==> src/rtl/pal_config_loader.sv <==
// pal_config_loader
// -----------------
// Loads a new select table for a PAL-style OR array, one entry per beat, into
// a shadow table. The active table (sel_flat) is replaced in one step only
// after a complete, fully legal table has been received. A table with any
// out-of-range entry is dropped and flagged on err.
//
// Parameters
//   NUM_INPUTS : number of OR-array inputs; a select value v is legal iff
//                v <= NUM_INPUTS (0 means "no term")
//   SIZE       : number of OR-array outputs = number of table entries
//   SEL_W      : width of one select entry
//
// Ports
//   clk        : clock, all state changes on the rising edge
//   rst        : asynchronous active-high reset
//   start      : begin loading a new table (honoured in IDLE only)
//   abort      : cancel an in-progress load (honoured in LOAD only)
//   wr_valid   : wr_data holds a valid entry
//   wr_data    : next entry, in index order 0..SIZE-1
//   wr_ready   : loader accepts an entry this cycle (high in LOAD only)
//   sel_flat   : active table, entry i at sel_flat[i*SEL_W +: SEL_W]
//   cfg_valid  : active table holds a committed configuration
//   busy       : high in LOAD and COMMIT
//   err        : sticky, the last load was rejected
module pal_config_loader #(
  parameter int NUM_INPUTS = 3,
  parameter int SIZE       = 4,
  parameter int SEL_W      = 3
) (
  input  logic                  clk,
  input  logic                  rst,
  input  logic                  start,
  input  logic                  abort,
  input  logic                  wr_valid,
  input  logic [SEL_W-1:0]      wr_data,
  output logic                  wr_ready,
  output logic [SIZE*SEL_W-1:0] sel_flat,
  output logic                  cfg_valid,
  output logic                  busy,
  output logic                  err
);

  localparam int              IDX_W    = (SIZE > 1) ? $clog2(SIZE) : 1;
  localparam logic [IDX_W-1:0] LAST_IDX = IDX_W'(SIZE - 1);
  localparam logic [31:0]     MAX_SEL  = 32'(NUM_INPUTS);

  typedef enum logic [1:0] {
    IDLE,
    LOAD,
    COMMIT
  } state_t;

  state_t           state;
  logic [IDX_W-1:0] index;
  logic             err_pend;
  logic [SEL_W-1:0] shadow [SIZE];
  logic             illegal;

  // An entry is out of range when it names an input beyond NUM_INPUTS. The
  // compare is done at 32 bits so the parameter is never truncated.
  assign illegal = (32'(wr_data) > MAX_SEL);

  // Single-process controller. wr_ready and busy are registered alongside the
  // state so they always match it exactly. The active table is only ever
  // written in COMMIT with no pending error, so sel_flat never shows a
  // partially loaded table. An illegal entry is still stored and counted so
  // the beat count stays aligned with the sender; it just poisons the commit.
  always_ff @(posedge clk or posedge rst) begin
    if (rst) begin
      state     <= IDLE;
      index     <= '0;
      err_pend  <= 1'b0;
      sel_flat  <= '0;
      cfg_valid <= 1'b0;
      err       <= 1'b0;
      busy      <= 1'b0;
      wr_ready  <= 1'b0;
      for (int i = 0; i < SIZE; i++) begin
        shadow[i] <= '0;
      end
    end else begin
      case (state)
        IDLE: begin
          if (start) begin
            state    <= LOAD;
            index    <= '0;
            err_pend <= 1'b0;
            err      <= 1'b0;
            wr_ready <= 1'b1;
            busy     <= 1'b1;
          end
        end

        LOAD: begin
          // abort wins over a beat offered in the same cycle
          if (abort) begin
            state    <= IDLE;
            index    <= '0;
            err_pend <= 1'b0;
            wr_ready <= 1'b0;
            busy     <= 1'b0;
            for (int i = 0; i < SIZE; i++) begin
              shadow[i] <= '0;
            end
          end else if (wr_valid && wr_ready) begin
            shadow[index] <= wr_data;
            if (illegal) begin
              err_pend <= 1'b1;
            end
            // the last entry always forces COMMIT, so index never wraps
            if (index == LAST_IDX) begin
              index    <= '0;
              state    <= COMMIT;
              wr_ready <= 1'b0;
            end else begin
              index <= index + 1'b1;
            end
          end
        end

        COMMIT: begin
          if (!err_pend) begin
            for (int i = 0; i < SIZE; i++) begin
              sel_flat[i*SEL_W +: SEL_W] <= shadow[i];
            end
            cfg_valid <= 1'b1;
            err       <= 1'b0;
          end else begin
            err <= 1'b1;
          end
          err_pend <= 1'b0;
          state    <= IDLE;
          busy     <= 1'b0;
          wr_ready <= 1'b0;
        end

        default: begin
          state    <= IDLE;
          index    <= '0;
          err_pend <= 1'b0;
          busy     <= 1'b0;
          wr_ready <= 1'b0;
        end
      endcase
    end
  end

endmodule

==> config.mk <==
export PLATFORM = asap7
export DESIGN_NAME = pal_config_loader
export DESIGN_NICKNAME = d
export VERILOG_FILES = /design/src/rtl/pal_config_loader.sv
export SDC_FILE = /design/constraint.sdc
export NUM_CORES = 1
export LEC_CHECK = 0
export BUFFER_PORTS_ARGS = -buffer_cell BUFx4_ASAP7_75t_R
export CAP_MARGIN = 15
export CORE_ASPECT_RATIO = 0.75
export CORE_UTILIZATION = 51
export CORNER = BC
export CTS_CLUSTER_SIZE = 12
export DETAILED_ROUTE_END_ITERATION = 10
export PLACE_DENSITY = 0.83
export SLEW_MARGIN = 25
export SYNTH_ARGS = -nofsm -noshare
export SYNTH_HDL_FRONTEND = slang
export SYNTH_SLANG_ARGS = --single-unit
==> constraint.sdc <==
# times in ps, capacitances in fF
create_clock -name clk -period 140 [get_ports clk]
set_input_delay 21 -clock clk [delete_from_list [all_inputs] [get_ports clk]]
set_output_delay 21 -clock clk [all_outputs]
set_load 10 [all_outputs]
* Word-level counts from Yosys, hierarchy flattened
Cells that the tools add are included.
** Word-level totals
- Input port bits :: 8
- Word-level logic and storage cells :: 68
- Output and inout port bits :: 16
- Register bits after elaboration :: 33
** Cells by class
- Multiplexer cells :: 29
- Bitwise operators :: 3
- Magnitude comparators :: 3
- Add/sub/neg operators :: 1
- Eq/ne operators :: 8
- Reduce and logical (&&, ||, !) cells :: 12
** Operators with widths (count)
- 12-bit two-way mux :: 2
- 2-bit two-way mux :: 8
- 12-bit bitwise mux :: 1
- 1-bit two-way mux :: 10
- 3-bit != test, second input constant :: 3
- 3-bit AND reduction :: 3
- 1-bit one-hot mux with 2 select lines :: 4
- 2-bit AND reduction :: 4
- 3-bit demux with 2-bit select :: 1
- 2-bit one-hot mux with 3 select lines :: 1
- 2-bit == test, second input constant :: 2
- 2-bit != test, second input constant :: 2
- 2-bit one-hot mux with 2 select lines :: 1
- 2-bit nonzero test :: 2
- 3-bit >= comparator, second input constant :: 1
- 3-bit by 2-bit greater-than comparator with 1-bit output, second input constant :: 1
- 3-bit by 1-bit less-than comparator with 1-bit output, second input constant :: 1
- 3-bit two-way mux :: 1
- 2-bit NOT with 3-bit output :: 1
- 2-bit by 1-bit adder with 2-bit output, second input constant :: 1
- 2-bit by 1-bit == test with 1-bit output, second input constant :: 1
- 1-bit logical AND :: 2
- 2-bit zero test :: 1
- 1-bit NOT :: 2

* Depth between registers and ports, before layout
Gate-level depths: netlist of run 1.
- Depth after elaboration :: 8
- Gate-level depth with buffers :: 6
- Mapped depth without buffers :: 4

* Least setup slack after synthesis of run 1
No wires, ideal clock.
- Path kind :: reg-to-reg
- Start :: register state[1]
- End :: register sel_flat[11]
- Clock period less this slack :: 161.1 ps
- Path buffers :: 2
- Stages on the path, launching flop included :: 6
- Arrival :: 146.4 ps
- Setup time :: 14.8 ps
- Slack :: -21.1 ps
- Data required time :: 125.2 ps
- Path through :: DFFASRHQNx1 -> INVx2 -> AND3x1 -> BUFx3 -> BUFx3 -> OA21x2
** Between the ends
- Longest elaborated chain between the ends :: 2
** Ends and longest elaborated chain
- from (decl) :: line 54 : state_t state;
- from (signal assigned) :: line 71 : state <= IDLE;
- from (signal assigned) :: line 86 : state <= LOAD;
- from (signal assigned) :: line 98 : state <= IDLE;
- 2-bit == test :: line 83 : case (state)
- 2-bit AND reduction (no source line)
- to (signal, indexed assignment) :: line 125 : sel_flat[i*SEL_W +: SEL_W] <= shadow[i];
- to (decl) :: line 38 : output logic [SIZE*SEL_W-1:0] sel_flat,
Every way passes these cells.
A chain may end at the register's enable or synchronous reset.

==> results.toml, run 1 <==
[timing]
finalSetupViolCount = 32
fin_tns_setup_ps = -506.6
final-hold-violation-count = 0
slew_violations = 0
rsz0062_at_grt = "yes"
period_minus_slack_ps = 165.5
finClkSkew_ps = 3.336
fin_ws_ps = -25.45
worstMarginPinSlew_ps = 69.71
final_min_period_over_clock_period = 1.182
clock.fmax_ghz = 6.044
relSlewSlack = 0.7821

[floorplanning]
coreArea_um2 = 40.82
die_h_um = 7.692
start_util = 0.5396
ioPinCount = 24
die_area_um2 = 73.76
row_count = 20
die_w_um = 9.589

[grt]
grt_pass1_vias = 1487
m4_usage = 0.03539
m2_usage = 0.1595
grt_max_degree = 33
use_m3 = 0.1518
grt_pass1_wl_um = 699
busiest_layer = "M2"
grt.total_usage = 0.07742
grt_overflow = 0

[status]
violations = "negative setup slack"
status = "finished with violations"

[power]
pwr-share-clk = 0.269
share_comb_of_total_power = 0.393
switchingPower_w = 0.0003408
power_w = 0.0008677
p_per_area_nw_per_um2 = 28570
ir_drop_mv = 9.516
leakagePower_nw = 16.90
seq_power_share = 0.338
internal_power_w = 0.0005269
switching_share = 0.3927

[logic_synthesis]
ys_ff_latch = 32
yosys_warnings = 1
ys_seq_area_frac = 0.5506
netlist_instances = 144
yosysTopAreaCellShare = 0.5506
yosysUniqueCellTypes = 26
avgSynthCellArea_um2 = 0.1530
synth_largest_area_cell = "DFFASRHQNx1"
synthTopCellsByArea = "DFFASRHQNx1 55%, OA21x2 7.4%, INVx1 6.0%"
netlist_area_um2 = 22.03

[clock_network]
cts_max_level = 2
ctsRootBufferMaster = "BUFx2"
path_clk_slew_ps = 24
cts_made_buffers = 5
clock_sinks = 32
clock_path_buffers = 2
ctsHoldBuffers = 0
clock_latency_ps = 39
cts_tree = "done"

[setup_path]
path_max_fanout = 2
crit_slowest_cell = "DFFASRHQNx1"
endpoint_kind = "output pin"
cp_cell_sequence = "BUFx3 > INVx8 > BUFx6f > BUFx6f > BUFx12f"
required_ps = 119
r2r-start = "state[0]"
crit_path_frequent_cell = "BUFx6f"
max_stage_delay_ps = 42
crit_buf_inv = 5
crit_family = "buffers and inverters"
criticalPathCategory = "flop to output pin"
cp-start-kind = "flop"
crit_start = "state[0]"
crit_arrival_ps = 144

[layout]
nets = 230
design_area_um2 = 30.37
syn_to_final_growth_pct = 37.86
layout-drive-gt1-share = 0.4439
fill_cells = 178
antenna_cells = 0
final_cell_mix = "32 x DFFASRHQNx1, 32 x TIEHIx1, 30 x INVx1"

[detailed_routing]
avgViaCountPerCell = 6.011
drt_pass1_iterations = 4
routedWlPerCell_um = 1.605
drcViolationCount = 0
wl_um = 422
vias = 1581
drt-initial-drc-count = 30
ant_nets = 0

[placement]
globalplace.congestion = 0.5183
hpwl_um = 295
placed_area_um2 = 27.92
port_buffers = 23

[worst_hold_path]
hold_class = "primary input to flop"
hp-start = "wr_data[2]"

[job]
maxCapViolCount = 0
sequential cells by signal, indices dropped and copies added, names as in the netlist:
signal and flops:
cfg_valid 1, busy 1, shadow 12, state 2, err 1, err_pend 1
sel_flat 12, index 2
cells in the mapped netlist:
cell type / number
BUFx3: 2
INVx1: 30
AO32x1: 3
AND5x1: 1
AO21x1: 2
BUFx6f: 4
BUFx2: 2
OAI21x1: 6
DFFASRHQNx1: 32
INVx8: 1
INVx2: 2
AND2x2: 3
AND3x1: 2
OA21x2: 16
OA211x2: 1
AOI21x1: 2
AOI211x1: 1
TIEHIx1: 1
AO21x2: 3
NOR2x1: 2
OR2x2: 2
NAND2x1: 14
AND4x2: 2
AND3x4: 1
AND4x1: 2
AO32x2: 7
kinds of logic after synthesis:
| family | count (synthesis) | share of synthesized area |
|---|---|---|
| other | 1 | 0.001985 |
| AND/OR/NAND/NOR | 29 | 0.1257 |
| AO/OA/AOI/OAI | 41 | 0.2091 |
| buffers and inverters | 41 | 0.1125 |
| flip-flops | 32 | 0.5506 |
area by class of cell:
cell class,instances,area [um^2],share of cell area
clock inverter,2,0.1604,0.005281
multi-input combinational,70,7.917,0.2607
sequential,32,12.13,0.3994
tap,40,1.166,0.03841
clock buffer,6,0.5978,0.01968
inverter,33,1.575,0.05185
timing repair buffer,48,5.424,0.1786
tie,32,1.400,0.04609
power by group through the flow:
stage,registers [W],logic [W],clock network [W]
after floorplan,0.000296,0.000226,0
after global placement,0.000305,0.000294,0
after detailed placement,0.000305,0.000297,0
after CTS,0.000294,0.000333,0.000234
after global routing,0.000295,0.000351,0.000244
final,0.000293,0.000341,0.000233
layer usage:
layer / vias up / wire [um]
M6: 0 / 0
M1: 590 / -
M4: 28 / 50
M7: - / 0
M2: 842 / 143
M3: 121 / 207
M5: 0 / 20
through the flow:
stage | hold WS [ps] | utilization | instances | setup slack (ps)
final | 3.805 | 0.7439 | 263 | -25.45
after global routing | 0.5511 | 0.7439 | 263 | -30.36
after CTS | 2.729 | 0.7382 | 263 | -24.63
after detailed placement | 44.01 | 0.6839 | 248 | -16.26
after global placement | 43.41 | 0.6839 | 248 | -13.62
after floorplan | 25.54 | - | 175 | -14.68
worst paths after layout:
kind | end | depth (start not counted) | slack (ps)
setup / recovery | wr_ready | 5 | -25
hold / removal | shadow[8] | 2 | 4
setup reg to reg | shadow[7] | 7 | -25
hold reg to reg | index[1] | 1 | 45
max in group asynchronous | shadow[11] | 3 | 112
min in group asynchronous | sel_flat[8] | 3 | 10
what timing repair did:
| action | CTS | global route |
|---|---|---|
| gates resized for setup | 19 | 16 |
| gates cloned | 2 | 0 |
| endpoints found under the setup margin | 34 | 46 |
| setup buffers | 5 | 1 |
| pin swaps | 7 | 1 |
Note: power is estimated with default switching activity, not from simulation.
==> run 2: changes to the inputs <==
--- a/config.mk
+++ b/config.mk
@@ -7,7 +7,6 @@
 export LEC_CHECK = 0
 export BUFFER_PORTS_ARGS = -buffer_cell BUFx4_ASAP7_75t_R
 export CAP_MARGIN = 15
-export CORE_ASPECT_RATIO = 0.75
 export CORE_UTILIZATION = 51
 export CORNER = BC
 export CTS_CLUSTER_SIZE = 12
@@ -17,3 +16,4 @@
 export SYNTH_ARGS = -nofsm -noshare
 export SYNTH_HDL_FRONTEND = slang
 export SYNTH_SLANG_ARGS = --single-unit
+export TNS_END_PERCENT = 1
==> run 2 against run 1 <==
The run still ends with negative setup slack unresolved. Non-clock buffer count fell by 1. First-iteration DRC count fell by 57%. Maximum frequency rose by 5.2%. Die area fell by 0.38%. Routed wire length fell by 9.0%. Sequential cell count did not move. Critical endpoint is now shadow[9]. Highest routed layer unchanged.
==> results.toml, run 2 (same netlist as run 1, synthesis figures left out) <==
[timing]
slew_violations = 0
clock.fmax_ghz = 6.359
fin_tns_setup_ps = -415.6
fin_ws_ps = -17.26
rsz0062_at_grt = "yes"
final-hold-violation-count = 0
period_minus_slack_ps = 157.3
finClkSkew_ps = 3.065
relSlewSlack = 0.7647
final_min_period_over_clock_period = 1.123
finalSetupViolCount = 31
worstMarginPinSlew_ps = 75.30

[clock_network]
ctsHoldBuffers = 0
cts_tree = "done"
path_clk_slew_ps = 24
clock_latency_ps = 37
cts_max_level = 2
cts_made_buffers = 5
clock_sinks = 32
ctsRootBufferMaster = "BUFx2"
clock_path_buffers = 2

[worst_hold_path]
hp-start = "wr_data[2]"
whs_endpoint = "shadow[8]"
hold_depth = 2
hold_class = "primary input to flop"

[grt]
grt.total_usage = 0.07009
grt_max_degree = 33
grt_pass1_vias = 1486
grt_overflow = 0
grt_pass1_wl_um = 664

[placement]
globalplace.congestion = 0.4853
port_buffers = 23
hpwl_um = 287.8

[job]
maxCapViolCount = 0

[setup_path]
required_ps = 165
endpoint_kind = "flop"
reg2reg_depth = 5
regToRegSetupSlack_ps = -17
cp-start-kind = "flop"
path_max_fanout = 8
r2r-start = "state[0]"
rr_endpoint = "shadow[9]"
criticalPathCategory = "flop to flop"
crit_arrival_ps = 182

[layout]
antenna_cells = 0
reg_top3 = "sel_flat: 12 flops, shadow: 12 flops"
nets = 229
final_cell_mix = "32 x DFFASRHQNx1, 32 x TIEHIx1, 30 x INVx1"
syn_to_final_growth_pct = 35.54
layout-drive-gt1-share = 0.4189
fill_cells = 223
post-route-util = 0.7052

[floorplanning]
row_count = 24
start_util = 0.5203
die_area_um2 = 73.48
coreArea_um2 = 42.34
die_w_um = 8.572
ioPinCount = 24
die_h_um = 8.572

[detailed_routing]
drcViolationCount = 0
wl_um = 384
drt_pass1_iterations = 2
routedWlPerCell_um = 1.422
ant_nets = 0
avgViaCountPerCell = 5.567
vias = 1503
drt-initial-drc-count = 13

[power]
p_per_area_nw_per_um2 = 28640
leakagePower_nw = 16.05
power_w = 0.0008553
ir_drop_mv = 6.849

[status]
violations = "negative setup slack"
status = "finished with violations"
run 2: stage by stage:
step / area, um^2 / hold slack [ps] / setup WS (ps) / instances
finish: 29.86 / 3.861 / -17.26 / 270
global route: 29.86 / 0.5597 / -18.36 / 270
CTS: 29.47 / 3.202 / -14.61 / 269
detailed placement: 27.95 / 46.52 / -19.55 / 257
global placement: 27.95 / 46.27 / -18.26 / 257
floorplan: 23.62 / 25.54 / -14.68 / 175
run 2: report_power, final:
| part | total [W] | leakage (nW) | internal [W] | switching, W |
|---|---|---|---|---|
| Sequential | 0.000293 | 3.29 | 0.000272 | 0.0000209 |
| Clock | 0.000230 | 0.560 | 0.000105 | 0.000125 |
| Combinational | 0.000333 | 12.2 | 0.000148 | 0.000185 |
run 2: critical path: stages, from the launching register on:
cell         delay (ps)
DFFASRHQNx1          42
BUFx3                20
INVx8                 6
AND4x2               35
AND4x2               28
AO21x2               13
run 2: worst max path at each step:
stage / startpoint / end / slack, ps / cells past startpoint
2_1_floorplan: state[1] / sel_flat[1] / -15 / 6
3_3_place_gp: state[0] / shadow[9] / -18 / 4
3_5_place_dp: state[0] / shadow[9] / -20 / 4
4_1_cts: state[0] / shadow[9] / -15 / 5
5_1_grt: state[0] / wr_ready / -18 / 4
6_report: state[0] / shadow[9] / -17 / 5
run 2: repair_timing:
action	4_1_cts	5_1_grt
setup buffers	4	1
endpoints found under the hold margin	0	0
gates cloned	0	0
gates resized for setup	8	16
endpoints found under the setup margin	33	45
run 2: area by class of cell:
cell class,count,area (um^2),share of cell area
sequential,32,12.13,0.4063
timing repair buffer,47,5.161,0.1729
inverter,33,1.575,0.05273
tie,32,1.400,0.04688
clock inverter,2,0.1604,0.005371
tap,48,1.400,0.04688
multi-input combinational,70,7.436,0.2490
clock buffer,6,0.5978,0.02002
run 2: layer usage:
| metal | wire length [um] | track usage | vias to the layer above |
|---|---|---|---|
| M7 | 0 | 0 | - |
| M6 | 0 | 0 | 0 |
| M5 | 10 | 0.02471 | 0 |
| M4 | 32 | 0.02907 | 14 |
| M3 | 205 | 0.1439 | 74 |
| M2 | 136 | 0.1441 | 827 |
| M1 | - | - | 588 |
==> run 3: changes to the inputs <==
--- a/config.mk
+++ b/config.mk
@@ -7,11 +7,14 @@
 export LEC_CHECK = 0
 export BUFFER_PORTS_ARGS = -buffer_cell BUFx4_ASAP7_75t_R
 export CAP_MARGIN = 15
-export CORE_UTILIZATION = 51
+export CELL_PAD_IN_SITES_DETAIL_PLACEMENT = 1
+export CELL_PAD_IN_SITES_GLOBAL_PLACEMENT = 2
+export CORE_UTILIZATION = 35
 export CORNER = BC
 export CTS_CLUSTER_SIZE = 12
 export DETAILED_ROUTE_END_ITERATION = 10
-export PLACE_DENSITY = 0.83
+export HOLD_SLACK_MARGIN = 12.0
+export PLACE_DENSITY_LB_ADDON = 0.2
 export SLEW_MARGIN = 25
 export SYNTH_ARGS = -nofsm -noshare
 export SYNTH_HDL_FRONTEND = slang
==> run 3 against run 2 <==
The run still ends with negative setup slack unresolved. Largest cell class unchanged. First-iteration DRC count is 69% higher. Critical path type is now flop to output pin. Setup slack worse by 3.1 ps. Die area is 34% higher. Register-to-register slack worse by 2 ps. Largest power group unchanged. Sequential power hardly changed. Sequential share of layout area is 0.68 points lower.
==> results.toml, run 3 (same netlist as run 1, synthesis figures left out) <==
[status]
status = "finished with violations"
violations = "negative setup slack"

[timing]
final_min_period_over_clock_period = 1.145
clock.fmax_ghz = 6.237
rsz0062_at_grt = "yes"
finClkSkew_ps = 2.989
final-hold-violation-count = 0
slew_violations = 0
finalSetupViolCount = 30
holdWs_ps = 14.55
worstMarginPinSlew_ps = 79.38
period_minus_slack_ps = 160.3
relSlewSlack = 0.7519
fin_ws_ps = -20.33

[detailed_routing]
ant_nets = 0
route.m3.wl_um = 216
drcViolationCount = 0
wl_um = 419
avgViaCountPerCell = 5.318
drt-m2-wl_um = 157
route.m4.wl_um = 33
vias = 1505
drt_pass1_iterations = 4
drt-initial-drc-count = 22
routedWlPerCell_um = 1.481

[placement]
globalplace.congestion = 0.4863
port_buffers = 23
placed_cells = 267
hpwl_um = 315.4

[layout]
final_cell_mix = "32 x DFFASRHQNx1, 32 x TIEHIx1, 30 x INVx1"
layout-drive-gt1-share = 0.4311
nets = 232
finalNonFillerCells = 283
syn_to_final_growth_pct = 37.86
reg_top3 = "sel_flat: 12 flops, shadow: 12 flops"
antenna_cells = 0

[floorplanning]
start_util = 0.3569
die_w_um = 9.933
ioPinCount = 24
die_h_um = 9.933
coreArea_um2 = 61.73
row_count = 29
die_area_um2 = 98.66

[setup_path]
required_ps = 119
cp-start-kind = "flop"
rr_endpoint = "shadow[2]"
criticalPathCategory = "flop to output pin"
reg2reg_depth = 5
crit_arrival_ps = 139
endpoint_kind = "output pin"
r2r-start = "state[0]"
path_max_fanout = 3
regToRegSetupSlack_ps = -19

[power]
leakagePower_nw = 16.19
p_per_area_nw_per_um2 = 28150
ir_drop_mv = 6.743

[clock_network]
cts_made_buffers = 5
clock_path_buffers = 2
clock_latency_ps = 38
clock_sinks = 32
path_clk_slew_ps = 24
ctsRootBufferMaster = "BUFx2"
cts_max_level = 2
cts_tree = "done"

[worst_hold_path]
hp-start = "start"
hold_class = "primary input to flop"
hold_depth = 4
whs_endpoint = "err"

[job]
maxCapViolCount = 0

[grt]
grt_overflow = 0
grt_pass1_vias = 1508
grt.total_usage = 0.05661
grt_pass1_wl_um = 698
grt_max_degree = 33
run 3: cell count changes in the layout (fill, tap and decap cells not counted), sizes merged:
cell,change
BUF,+3
run 3: timing repair:
item                                   4_1_cts  5_1_grt
setup buffers                                1        0
gates resized for setup                      8       17
hold buffers                                 7        0
pin swaps                                    1        3
endpoints found under the hold margin       20        0
setup endpoints to repair                   31       45
run 3: cell type report:
cell class | instances | area (um^2)
repair buffers | 50 | 5.424
multi-input cells | 70 | 7.392
clock buffers | 6 | 0.5978
well taps | 58 | 1.691
tie cells | 32 | 1.400
clock inverters | 2 | 0.1604
fillers | 426 | 31.36
flip-flops and latches | 32 | 12.13
inverters | 33 | 1.575
run 3: worst max-delay path: stages (launching register included):
cell	delay, ps
DFFASRHQNx1	49
BUFx6f	19
INVx8	6
BUFx12f	12
BUFx12f	13
run 3: worst max path at each step:
stage / start / endpoint / slack [ps] / depth (start not counted)
4_1_cts: state[0] / wr_ready / -21 / 4
3_5_place_dp: state[0] / shadow[3] / -14 / 5
6_report: state[0] / wr_ready / -20 / 4
2_1_floorplan: state[1] / sel_flat[1] / -15 / 6
5_1_grt: state[0] / wr_ready / -25 / 4
3_3_place_gp: state[0] / shadow[9] / -10 / 5
run 3: report_power, final:
group	total, W	leakage, nW	switching, W	internal [W]
Combinational	0.000328	12.3	0.000183	0.000145
Sequential	0.000293	3.29	0.0000208	0.000272
Clock	0.000234	0.560	0.000129	0.000105
run 3: stage by stage:
| step | total power (W) | setup WS (ps) | TNS (ps) | utilization | cell area (um^2) |
|---|---|---|---|---|---|
| CTS | 0.0008528 | -20.88 | -335.2 | 0.4872 | 30.08 |
| detailed placement | 0.0005993 | -13.55 | -193.4 | 0.4594 | 28.36 |
| finish | 0.0008548 | -20.33 | -336.1 | 0.4920 | 30.37 |
| global route | 0.0008841 | -25.26 | -449.9 | 0.4920 | 30.37 |
| floorplan | 0.0005213 | -14.68 | -337.7 | - | 23.62 |
| global placement | 0.0005958 | -10.01 | -132.2 | 0.4594 | 28.36 |
run 3: layer usage:
layer  GRT usage  part of all wire
M4       0.02068             0.079
M6             0                 0
M3        0.1165              0.52
M5       0.02028             0.026
M7             0                 0
M2        0.1186              0.37
